File: config.mk
export PLATFORM = asap7
export DESIGN_NAME = alu_scheduler
export DESIGN_NICKNAME = d
export VERILOG_FILES = /design/src/rtl/alu_scheduler.sv
export SDC_FILE = /design/constraint.sdc
export NUM_CORES = 1
export LEC_CHECK = 0
export ABC_AREA = 1
export BUFFER_PORTS_ARGS = -buffer_cell BUFx2_ASAP7_75t_R
export CAP_MARGIN = 10
export CORE_ASPECT_RATIO = 0.9
export CORE_MARGIN = 2.5
export CORE_UTILIZATION = 52
export CORNER = TC
export DETAILED_ROUTE_END_ITERATION = 12
export PLACE_DENSITY = 0.83
export SLEW_MARGIN = 15
export SYNTH_ARGS = -nofsm -noshare
export SYNTH_HDL_FRONTEND = slang
export SYNTH_SLANG_ARGS = --single-unit
File: constraint.sdc
# times in ps, capacitances in fF
create_clock -name clk -period 457 [get_ports clk]
set_input_delay 22.85 -clock clk [delete_from_list [all_inputs] [get_ports clk]]
set_output_delay 22.85 -clock clk [all_outputs]
set_load 0.5 [all_outputs]
File: src/rtl/alu_scheduler.sv
// ---------------------------------------------------------------------------
// alu_scheduler
//
// Purpose:
//   Shares a single external combinational ALU between two requesters. Each
//   requester offers an operation (a, b, op) over a valid/ready handshake.
//   A round-robin arbiter picks one requester and latches its operands into
//   the registered ALU inputs. The ALU result is sampled one cycle later and
//   returned to that requester over a registered valid/ready response channel.
//   Only one operation is in flight at a time.
//
// Ports:
//   clk, reset            rising-edge clock, asynchronous active-high reset
//   reqN_valid/ready      request handshake for requester N (N = 0, 1)
//   reqN_a, reqN_b        operands for requester N
//   reqN_op               opcode for requester N
//   rspN_valid/ready      response handshake for requester N
//   rspN_c                registered result for requester N (holds last value)
//   rspN_err              illegal-opcode flag (only with ALU_ILLEGAL_OP_EN)
//   alu_a, alu_b, alu_op  registered operands/opcode driven to the ALU
//   alu_c                 combinational result returned by the ALU
//
// Configuration:
//   ALU_ILLEGAL_OP_EN  when defined, opcodes 110/111 are accepted but never
//                      reach the ALU: alu_op is driven 000, the result is
//                      forced to zero and rspN_err is raised. When undefined,
//                      every opcode is forwarded unchanged and there are no
//                      err ports.
// ---------------------------------------------------------------------------
module alu_scheduler #(
  parameter int WIDTH = 32,
  parameter int OP_W  = 3
) (
  input  logic             clk,
  input  logic             reset,
  // requester 0
  input  logic             req0_valid,
  output logic             req0_ready,
  input  logic [WIDTH-1:0] req0_a,
  input  logic [WIDTH-1:0] req0_b,
  input  logic [OP_W-1:0]  req0_op,
  output logic             rsp0_valid,
  input  logic             rsp0_ready,
  output logic [WIDTH-1:0] rsp0_c,
  // requester 1
  input  logic             req1_valid,
  output logic             req1_ready,
  input  logic [WIDTH-1:0] req1_a,
  input  logic [WIDTH-1:0] req1_b,
  input  logic [OP_W-1:0]  req1_op,
  output logic             rsp1_valid,
  input  logic             rsp1_ready,
  output logic [WIDTH-1:0] rsp1_c,
`ifdef ALU_ILLEGAL_OP_EN
  output logic             rsp0_err,
  output logic             rsp1_err,
`endif
  // shared ALU
  output logic [WIDTH-1:0] alu_a,
  output logic [WIDTH-1:0] alu_b,
  output logic [OP_W-1:0]  alu_op,
  input  logic [WIDTH-1:0] alu_c
);

  typedef enum logic [1:0] {
    S_IDLE = 2'd0,
    S_EXEC = 2'd1,
    S_RESP = 2'd2
  } state_t;

  state_t           state_q,      state_d;
  logic             owner_q,      owner_d;
  logic             last_grant_q, last_grant_d;
  logic [WIDTH-1:0] alu_a_q,      alu_a_d;
  logic [WIDTH-1:0] alu_b_q,      alu_b_d;
  logic [OP_W-1:0]  alu_op_q,     alu_op_d;
  logic             rsp0_valid_q, rsp0_valid_d;
  logic             rsp1_valid_q, rsp1_valid_d;
  logic [WIDTH-1:0] rsp0_c_q,     rsp0_c_d;
  logic [WIDTH-1:0] rsp1_c_q,     rsp1_c_d;
`ifdef ALU_ILLEGAL_OP_EN
  logic             illegal_q,    illegal_d;
  logic             rsp0_err_q,   rsp0_err_d;
  logic             rsp1_err_q,   rsp1_err_d;
  logic             sel_illegal;
`endif

  logic             grant0;
  logic             grant1;
  logic             accept0;
  logic             accept1;
  logic [WIDTH-1:0] sel_a;
  logic [WIDTH-1:0] sel_b;
  logic [OP_W-1:0]  sel_op;
  logic [WIDTH-1:0] exec_result;
  logic             owner_rsp_ready;

  // Round-robin: a lone valid requester always wins; on a tie the requester
  // that was not granted last time wins. last_grant resets to 1 so that
  // requester 0 wins the very first tie.
  always_comb begin
    grant0 = req0_valid & (~req1_valid | last_grant_q);
    grant1 = req1_valid & (~req0_valid | ~last_grant_q);
  end

  // Ready is purely combinational from the current state and the grant, and
  // is masked by reset so nothing can be accepted while reset is asserted.
  always_comb begin
    req0_ready = (state_q == S_IDLE) & grant0 & ~reset;
    req1_ready = (state_q == S_IDLE) & grant1 & ~reset;
    accept0    = req0_valid & req0_ready;
    accept1    = req1_valid & req1_ready;
  end

  // Operand mux for whichever requester is being accepted this cycle.
  always_comb begin
    sel_a  = accept1 ? req1_a  : req0_a;
    sel_b  = accept1 ? req1_b  : req0_b;
    sel_op = accept1 ? req1_op : req0_op;
  end

  // Opcodes 110/111 are the two encodings with both top bits set.
`ifdef ALU_ILLEGAL_OP_EN
  always_comb begin
    sel_illegal = (sel_op[OP_W-1 -: 2] == 2'b11);
  end
`endif

  // Result captured at the end of EXEC; illegal ops never expose ALU output.
  always_comb begin
`ifdef ALU_ILLEGAL_OP_EN
    exec_result = illegal_q ? '0 : alu_c;
`else
    exec_result = alu_c;
`endif
  end

  always_comb begin
    owner_rsp_ready = owner_q ? rsp1_ready : rsp0_ready;
  end

  // Next-state logic for the IDLE -> EXEC -> RESP -> IDLE sequence. Every
  // register holds its value unless a state explicitly updates it, which is
  // what keeps alu_* and rsp*_c stable after a transaction completes.
  always_comb begin
    state_d      = state_q;
    owner_d      = owner_q;
    last_grant_d = last_grant_q;
    alu_a_d      = alu_a_q;
    alu_b_d      = alu_b_q;
    alu_op_d     = alu_op_q;
    rsp0_valid_d = rsp0_valid_q;
    rsp1_valid_d = rsp1_valid_q;
    rsp0_c_d     = rsp0_c_q;
    rsp1_c_d     = rsp1_c_q;
`ifdef ALU_ILLEGAL_OP_EN
    illegal_d    = illegal_q;
    rsp0_err_d   = rsp0_err_q;
    rsp1_err_d   = rsp1_err_q;
`endif

    case (state_q)
      S_IDLE: begin
        if (accept0 | accept1) begin
          alu_a_d      = sel_a;
          alu_b_d      = sel_b;
          owner_d      = accept1;
          last_grant_d = accept1;
          state_d      = S_EXEC;
`ifdef ALU_ILLEGAL_OP_EN
          illegal_d    = sel_illegal;
          alu_op_d     = sel_illegal ? '0 : sel_op;
`else
          alu_op_d     = sel_op;
`endif
        end
      end

      S_EXEC: begin
        state_d = S_RESP;
        if (owner_q) begin
          rsp1_valid_d = 1'b1;
          rsp1_c_d     = exec_result;
`ifdef ALU_ILLEGAL_OP_EN
          rsp1_err_d   = illegal_q;
`endif
        end else begin
          rsp0_valid_d = 1'b1;
          rsp0_c_d     = exec_result;
`ifdef ALU_ILLEGAL_OP_EN
          rsp0_err_d   = illegal_q;
`endif
        end
      end

      S_RESP: begin
        if (owner_rsp_ready) begin
          rsp0_valid_d = 1'b0;
          rsp1_valid_d = 1'b0;
          state_d      = S_IDLE;
        end
      end

      default: begin
        state_d      = S_IDLE;
        rsp0_valid_d = 1'b0;
        rsp1_valid_d = 1'b0;
      end
    endcase
  end

  // Single register bank for the FSM and all of its registered outputs.
  // Asynchronous reset discards any in-flight transaction immediately.
  always_ff @(posedge clk or posedge reset) begin
    if (reset) begin
      state_q      <= S_IDLE;
      owner_q      <= 1'b0;
      last_grant_q <= 1'b1;
      alu_a_q      <= '0;
      alu_b_q      <= '0;
      alu_op_q     <= '0;
      rsp0_valid_q <= 1'b0;
      rsp1_valid_q <= 1'b0;
      rsp0_c_q     <= '0;
      rsp1_c_q     <= '0;
`ifdef ALU_ILLEGAL_OP_EN
      illegal_q    <= 1'b0;
      rsp0_err_q   <= 1'b0;
      rsp1_err_q   <= 1'b0;
`endif
    end else begin
      state_q      <= state_d;
      owner_q      <= owner_d;
      last_grant_q <= last_grant_d;
      alu_a_q      <= alu_a_d;
      alu_b_q      <= alu_b_d;
      alu_op_q     <= alu_op_d;
      rsp0_valid_q <= rsp0_valid_d;
      rsp1_valid_q <= rsp1_valid_d;
      rsp0_c_q     <= rsp0_c_d;
      rsp1_c_q     <= rsp1_c_d;
`ifdef ALU_ILLEGAL_OP_EN
      illegal_q    <= illegal_d;
      rsp0_err_q   <= rsp0_err_d;
      rsp1_err_q   <= rsp1_err_d;
`endif
    end
  end

  always_comb begin
    alu_a      = alu_a_q;
    alu_b      = alu_b_q;
    alu_op     = alu_op_q;
    rsp0_valid = rsp0_valid_q;
    rsp1_valid = rsp1_valid_q;
    rsp0_c     = rsp0_c_q;
    rsp1_c     = rsp1_c_q;
`ifdef ALU_ILLEGAL_OP_EN
    rsp0_err   = rsp0_err_q;
    rsp1_err   = rsp1_err_q;
`endif
  end

endmodule

==> results of run 1 <==
cell families after synthesis:
kind of cell	share of synthesized area, %
AND/OR/NAND/NOR	22.7
flip-flops	47.6
other	0.0401
buffers and inverters	9.58
AO/OA/AOI/OAI	20.1
worst max-delay path, cell delays in order, from the launching register on:
cell and delay [ps]:
DFFASRHQNx1 90, AND2x4 42, NAND2x2 15, NOR2x2 31, BUFx6f 41, BUFx2 38
flip-flops by register name, summed over array words and instances, names as in the netlist:
register,cells
last_grant_q,1
rsp1_c,32
state_q,2
rsp0_valid,1
rsp1_valid,1
alu_a,32
alu_op,3
rsp0_c,32
owner_q,1
alu_b,32
cell usage in the layout (no fill, tap or decap), types with 5 or more instances in the layout:
cell type,instances
AO21x1,67
AOI21x1,69
BUFx10,17
BUFx2,843
BUFx6f,8
DFFASRHQNx1,137
INVx1,139
INVx3,6
NAND2x1,5
NAND3x1,68
NOR2x1,140
OAI21x1,69
TIEHIx1,137
routing by layer:
layer,vias to the layer above,track usage (%)
M1,4136,-
M2,5932,20.0
M3,1387,20.0
M4,223,9.00
M5,0,4.88
M6,0,0
M7,-,0
where the power goes:
group          internal [uW]  total (uW)  switching (uW)
sequential               601         709             108
combinational            615        1230             615
clock                    176         337             161
final timing paths:
check,start,endpoint,cells past startpoint,slack [ps]
setup / recovery,state_q[1],req0_ready,5,69
hold / removal,rsp0_ready,state_q[1],6,9
setup reg to reg,state_q[1],alu_b[16],6,78
hold reg to reg,rsp0_valid,rsp0_valid,3,70
max in group asynchronous,reset,rsp1_c[16],7,333
min in group asynchronous,reset,owner_q,6,20
through the flow:
stage	worst slack, ps	hold slack, ps	cell area (sq um)	utilization, %	std cells
global route	67.8	4.09	183	88.9	1826
floorplan	54.1	30.5	115	-	890
CTS	88.9	-39.5	162	78.7	1547
global placement	136	48.5	138	67.1	1256
finish	69.3	8.67	183	88.9	1826
detailed placement	137	49.0	138	67.1	1256
final cells by class:
type | instances | area (sq um) | area share (%)
sequential | 137 | 51.9 | 28.4
clock buffer | 19 | 3.62 | 1.98
tap | 100 | 2.92 | 1.60
inverter | 141 | 6.23 | 3.41
timing repair buffer | 854 | 64.1 | 35.0
clock inverter | 13 | 1.37 | 0.750
multi-input combinational | 425 | 46.7 | 25.5
tie | 137 | 5.99 | 3.28
==> metrics.cfg, run 1 <==
[run_status]
outcome = finished clean

[synth]
ys.warnings.count = 1
synth.avg_cell_area_sq_um = 0.145
syn_inst = 754
ys_seq_area_share_pct = 47.6
ys_ff_latch = 137
netlist.area_leader.share_pct = 47.6
synth_cell_types = 20
synth-main-ff-cell = DFFASRHQNx1
yosys.area.top_type = DFFASRHQNx1
synth_area_sq_um = 109
synthTopCellsByCount = NOR2x1, INVx1, DFFASRHQNx1, AOI21x1, OAI21x1
async_reset_ff_share_pct = 100
synth_area_leaders = DFFASRHQNx1, NOR2x1, NAND3x1
yosysMostFrequentCell = NOR2x1

[sta]
slew_viol_final = 0
worst_pin_slew_ps = 210
skew_ps = 5.89
maxSlewHeadroom_pct = 34.5
setup_violations = 0
tns_ps = 0
post-route-period-util_pct = 84.8
rsz0062_at_grt = no
min_period_ps = 388
final_hold_viol_count = 0
max_clock_freq_ghz = 2.58

[setup_path]
crit_path_end_kind = primary output
cp_data_required_time_ps = 434
cp-start-kind = flop
critical_path_peak_fanout = 34
arrival_ps = 365
path_class = flop to primary output

[power_and_ir_drop]
p_leak_uw = 0.134
peakVddDrop_mv = 5.50
p_per_area_nw_per_um2 = 12500
power_uw = 2280

[grt]
grt_pass1_wl_mm = 5.19
grt_usage_pct = 10.8
grt_overflow = 0
grt_pass1_vias = 9330
grt_max_degree = 138

[clock_network]
numCtsBuffers = 17
ctsResizeCount = 0
postCtsHoldBufs = 259
clockRootBuffer = BUFx4
htreeDepth = 4
clkLatencyLatePin_ps = 84
cts.clk_slew.worst_paths_ps = 16
tritoncts = done
clk_path_buf_depth = 2
cts_sinks = 137
cts_setup_buffers = 0

[detailed_routing]
viasPerCell = 6.40
drt_first_pass_iters = 5
wl_per_cell_um = 2.50
drt_iter0_drc = 293
routed_wl_mm = 4.57
highest_layer = M5
antenna_left = 0
wl_m2_mm = 1.21
wl_m3_mm = 2.16
num_vias = 11700
drc = 0
route.m4.wl_um = 882

[floorplan]
core_sq_um = 206
die_area_sq_um = 380
initial_core_util_pct = 53.1
io_pins = 307
rows = 50
die_h_um = 18.7
die_x_um = 20.3

[placed_design]
gp_congestion = 0.544
port_buffers = 306
dp_hpwl_mm = 2.30

[flow_run]
maxCapViolCount = 0

[final_layout]
n_antenna_cell = 0
layout-drive-gt1-share_pct = 51.8
finalNetCount = 1885
fill_cells = 592
synthToLayoutAreaGrowth_pct = 67.5

[hold_path]
hold_class = input port to flop

Power figures use the tool's default switching activity.
==> inputs of run 2 (changes only) <==
==> constraint.sdc (replaced) <==
# times in ps, capacitances in fF
create_clock -name clk -period 380 [get_ports clk]
set_input_delay 19 -clock clk [delete_from_list [all_inputs] [get_ports clk]]
set_output_delay 19 -clock clk [all_outputs]
set_load 0.5 [all_outputs]
==> run 2 against run 1 <==
Effect of this change: sequential cell count unchanged; clock power increased by 27%; worst hold slack got worse by 0.43 ps; first-iteration DRC count increased by 28%; clock skew decreased by 1.1 ps; power increased by 21%; combinational power increased by 20%; critical endpoint is now req1_ready; sequential power increased by 20%; critical path depth decreased by 1; register-to-register slack got worse by 47 ps.
==> metrics.cfg, run 2 (synthesis gave the netlist of run 1 again) <==
[run_status]
outcome = finished clean

[sta]
tns_ps = 0
worst_pin_slew_ps = 288
min_period_ps = 361
setup_violations = 0
slew_viol_final = 0
final_hold_viol_count = 0
worst_hold_slack_ps = 8.24
skew_ps = 4.84
rsz0062_at_grt = no
max_clock_freq_ghz = 2.77
maxSlewHeadroom_pct = 9.85
post-route-period-util_pct = 95.0

[setup_path]
crit-reg2reg-capture = alu_b[12]
arrival_ps = 342
slowest_stage = DFFASRHQNx1
r2r_cells = 7
reg2reg_from = state_q[1]
crit_path_end_kind = primary output
path_cells = NAND2x1 > NOR3x1 > BUFx3 > BUFx2
cp-start-kind = flop
reg2reg_setup_slack_ps = 31
cpPeakStageDelay_ps = 88
path_class = flop to primary output
cp_data_required_time_ps = 361
critical_path_peak_fanout = 30

[clock_network]
clkLatencyLatePin_ps = 83
htreeDepth = 4
cts_sinks = 137
cts.clk_slew.worst_paths_ps = 16
ctsResizeCount = 0
numCtsBuffers = 17
tritoncts = done
clk_path_buf_depth = 2
clockRootBuffer = BUFx4

[floorplan]
die_h_um = 18.7
die_area_sq_um = 380
core_sq_um = 206
io_pins = 307
die_x_um = 20.3
rows = 50
initial_core_util_pct = 53.1

[grt]
grt_pass1_wl_mm = 5.31
grt_usage_pct = 11.2
grt_max_degree = 138
grt_overflow = 0
grt_pass1_vias = 9355

[placed_design]
gp_congestion = 0.562
placed_cells = 1262
place_area_sq_um = 138
dp_hpwl_mm = 2.32
port_buffers = 306

[hold_path]
hp-start = alu_c[5]
holdPathEnd = rsp1_c[5]
hold_class = input port to flop
hold_depth = 5

[detailed_routing]
routed_wl_mm = 4.69
drt_iter0_drc = 376
num_vias = 11900
viasPerCell = 6.53
drc = 0
wl_per_cell_um = 2.56
antenna_left = 0
drt_first_pass_iters = 7

[final_layout]
final_cell_mix = BUFx2, NOR2x1, INVx1
stdcell_count = 1829
synthToLayoutAreaGrowth_pct = 66.9
final_area_sq_um = 182
n_antenna_cell = 0
final_common_cell = BUFx2
finalNetCount = 1888
layout-drive-gt1-share_pct = 51.9

[power_and_ir_drop]
p_leak_uw = 0.133
peakVddDrop_mv = 6.31
p_per_area_nw_per_um2 = 15200

[flow_run]
maxCapViolCount = 0

[run 2: cell count changes in the layout (fill, tap and decap cells not counted), sizes merged]
cell     previous run  this run
CKINVDC             1         0
BUF               873       878
INV               153       152
[run 2: per-stage QoR]
| step | power (uW) | util (%) | setup WS [ps] |
|---|---|---|---|
| finish | 2760 | 88.6 | 19.2 |
| floorplan | 1600 | - | 55.8 |
| CTS | 2550 | 78.9 | 23.6 |
| detailed placement | 1960 | 67.1 | 82.1 |
| global route | 2840 | 88.6 | 8.61 |
| global placement | 1940 | 67.1 | 87.3 |
[run 2: worst max-delay path by stage]
stage / start / to / slack [ps] / cells past startpoint
floorplan: reset / alu_a[0] / 56 / 6
global placement: state_q[1] / alu_b[12] / 87 / 5
global route: state_q[1] / req1_ready / 9 / 4
CTS: state_q[1] / req1_ready / 24 / 4
detailed placement: state_q[1] / alu_b[12] / 82 / 5
finish: state_q[1] / req1_ready / 19 / 4
[run 2: critical path: cells and delay by family, from the launching register on]
family                 cells  cell delay, ps
AND/OR/NAND/NOR            2              59
flip-flops                 1              88
buffers and inverters      2             102
[run 2: repair_timing]
item	CTS	global route
endpoints found under the hold margin	134	119
hold buffers	263	272
setup buffers	0	0
endpoints found under the setup margin	0	0
[run 2: area by class of cell]
class                           instances  area, sq um
Clock inverter                         11         1.05
Tap cell                              100         2.92
Clock buffer                           21         4.05
Fill cell                             595         23.5
Tie cell                              137         5.99
Inverter                              141         6.23
Multi-Input combinational cell        425         46.7
Timing Repair Buffer                  857         63.2
Sequential cell                       137         51.9
[run 2: routing by layer]
metal | routed length, um | vias to the layer above | GRT usage (%)
M1 | - | 4142 | -
M2 | 1160 | 6034 | 20.8
M3 | 2190 | 1478 | 21.1
M4 | 922 | 280 | 8.85
M5 | 407 | 6 | 4.68
M6 | 10 | 2 | 0
M7 | 0 | - | 0
[run 2: report_power, final]
group	switching [uW]	leakage [uW]	internal (uW)
combinational	744	0.103	734
clock	194	0.00730	235
sequential	129	0.0235	723
==> inputs of run 3 (changes only) <==
--- a/config.mk
+++ b/config.mk
@@ -10,10 +10,9 @@
 export CAP_MARGIN = 10
 export CORE_ASPECT_RATIO = 0.9
 export CORE_MARGIN = 2.5
-export CORE_UTILIZATION = 52
+export CORE_UTILIZATION = 35
 export CORNER = TC
 export DETAILED_ROUTE_END_ITERATION = 12
-export PLACE_DENSITY = 0.83
 export SLEW_MARGIN = 15
 export SYNTH_ARGS = -nofsm -noshare
 export SYNTH_HDL_FRONTEND = slang
==> constraint.sdc (replaced) <==
# times in ps, capacitances in fF
create_clock -name clk -period 380 [get_ports clk]
set_input_delay 19 -clock clk [delete_from_list [all_inputs] [get_ports clk]]
set_output_delay 19 -clock clk [all_outputs]
set_load 5 [all_outputs]
==> run 3 against run 2 <==
Effect of this change: setup slack got worse by 7.0 ps; via count shrank 11%; design area grew 1.0%; maximum frequency down 1.9%; largest power group unchanged; die area is 35% higher; clock skew rose by 1.0 ps; clock power decreased by 2%; power grew 10%.
==> metrics.cfg, run 3 (synthesis gave the netlist of run 1 again) <==
[clock_network]
cts.clk_slew.worst_paths_ps = 16
ctsResizeCount = 0
htreeDepth = 4
clk_path_buf_depth = 2
tritoncts = done
clockRootBuffer = BUFx4
clkLatencyLatePin_ps = 85
numCtsBuffers = 17
cts_sinks = 137

[floorplan]
die_x_um = 23.6
io_pins = 307
core_sq_um = 305
die_area_sq_um = 513
rows = 61
die_h_um = 21.7
initial_core_util_pct = 35.8

[placed_design]
post-place-ws_ps = 87.6
dp_hpwl_mm = 2.44
placed_cells = 1283
port_buffers = 306
gp_congestion = 0.544

[detailed_routing]
num_vias = 10700
drt_first_pass_iters = 4
wl_per_cell_um = 2.02
drc = 0
viasPerCell = 5.75
routed_wl_mm = 3.75
antenna_left = 0
drt_iter0_drc = 227

[sta]
setup_violations = 0
max_clock_freq_ghz = 2.72
tns_ps = 0
min_period_ps = 368
worst_pin_slew_ps = 285
slew_viol_final = 0
rsz0062_at_grt = no
maxSlewHeadroom_pct = 10.8
worst_hold_slack_ps = 6.63
post-route-period-util_pct = 96.8
final_hold_viol_count = 0
skew_ps = 5.85
setup_ws_ps = 12.2

[setup_path]
cpPeakStageDelay_ps = 84
path_cells = AND2x4 > NAND3x1 > BUFx10 > NAND3x1 > OAI21x1 > BUFx2
crit_path_end_kind = flop
cp-start-kind = flop
cpMostUsedCell = NAND3x1
path_class = flop to flop
critical_path_peak_fanout = 58
cp_data_required_time_ps = 458
arrival_ps = 446
slowest_stage = DFFASRHQNx1

[final_layout]
finalNetCount = 1894
stdcell_count = 1857
layout-drive-gt1-share_pct = 52.0
final_common_cell = BUFx2
synthToLayoutAreaGrowth_pct = 68.6
final_cell_mix = BUFx2, NOR2x1, INVx1
fill_cells = 1493
regArea_sq_um = 51.9
multiInputGateArea_sq_um = 46.7
n_antenna_cell = 0

[power_and_ir_drop]
pwr-share-clk_pct = 13.8
p_per_area_nw_per_um2 = 16600
p_comb_share_pct = 58.9
p_leak_uw = 0.136
power.share.sequential_pct = 27.3
peakVddDrop_mv = 4.71
internal-power_uw = 1710
switching_share_pct = 43.9
p_sw_uw = 1340

[grt]
grt_pass1_wl_mm = 5.08
grt_usage_pct = 7.85
grt_pass1_vias = 8823
grt_overflow = 0
grt_max_degree = 138

[hold_path]
hold_class = input port to flop

[run_status]
outcome = finished clean

[flow_run]
maxCapViolCount = 0

## run 3: changes by cell type in the layout (fill, tap and decap cells not counted), sizes merged
cell and change:
INV +1, BUF +5
## run 3: per-stage QoR
stage                     instance area [sq um]  util [%]  total power [uW]
after floorplan                             115         -              1960
after global placement                      139      45.5              2330
after detailed placement                    139      45.5              2330
after CTS                                   163      53.4              2930
after global routing                        184      60.3              3160
final                                       184      60.3              3050
## run 3: layer usage
metal | routed length (um) | up-vias | share of wire, % | track usage, %
M2 | 1260 | 5513 | 34 | 16.0
M1 | - | 4154 | - | -
M4 | 613 | 196 | 16 | 6.45
M7 | 0 | - | 0 | 0
M3 | 1620 | 814 | 43 | 13.0
M5 | 250 | 2 | 6.7 | 3.90
M6 | 0 | 0 | 0 | 0
## run 3: layout make-up
| type | instances | share of cell area (%) |
|---|---|---|
| clock inverter | 12 | 0.602 |
| clock buffer | 20 | 2.13 |
| timing repair buffer | 863 | 35.1 |
| inverter | 141 | 3.38 |
| tie | 137 | 3.26 |
| multi-input combinational | 425 | 25.4 |
| sequential | 137 | 28.2 |
| tap | 122 | 1.93 |
## run 3: power by group through the flow
| stage | Sequential (uW) | Combinational, uW | Clock, uW |
|---|---|---|---|
| final | 831 | 1790 | 420 |
| after global routing | 843 | 1880 | 440 |
| after CTS | 830 | 1670 | 427 |
| after detailed placement | 839 | 1490 | 0 |
| after global placement | 835 | 1490 | 0 |
| after floorplan | 825 | 1140 | 0 |
## run 3: repair_timing
action	4_1_cts	5_1_grt
setup buffers	0	2
hold buffers	265	274
setup endpoints to repair	0	1
endpoints found under the hold margin	135	133
## run 3: worst paths after layout
check / start / end / slack [ps] / cells past startpoint
min in group asynchronous: reset / alu_b[24] / 11 / 6
hold reg to reg: rsp1_valid / rsp1_valid / 70 / 3
hold / removal: alu_c[24] / rsp1_c[24] / 7 / 5
max in group asynchronous: reset / alu_op[0] / 275 / 7
setup reg to reg: state_q[1] / alu_a[22] / 12 / 6
setup / recovery: state_q[1] / alu_a[22] / 12 / 6
## run 3: worst max-delay path: cells and delay by family, from the launching register on
kind,cells,cell delay [ps]
buf+inv,2,57
compound gates,1,21
flops,1,84
simple gates,3,116
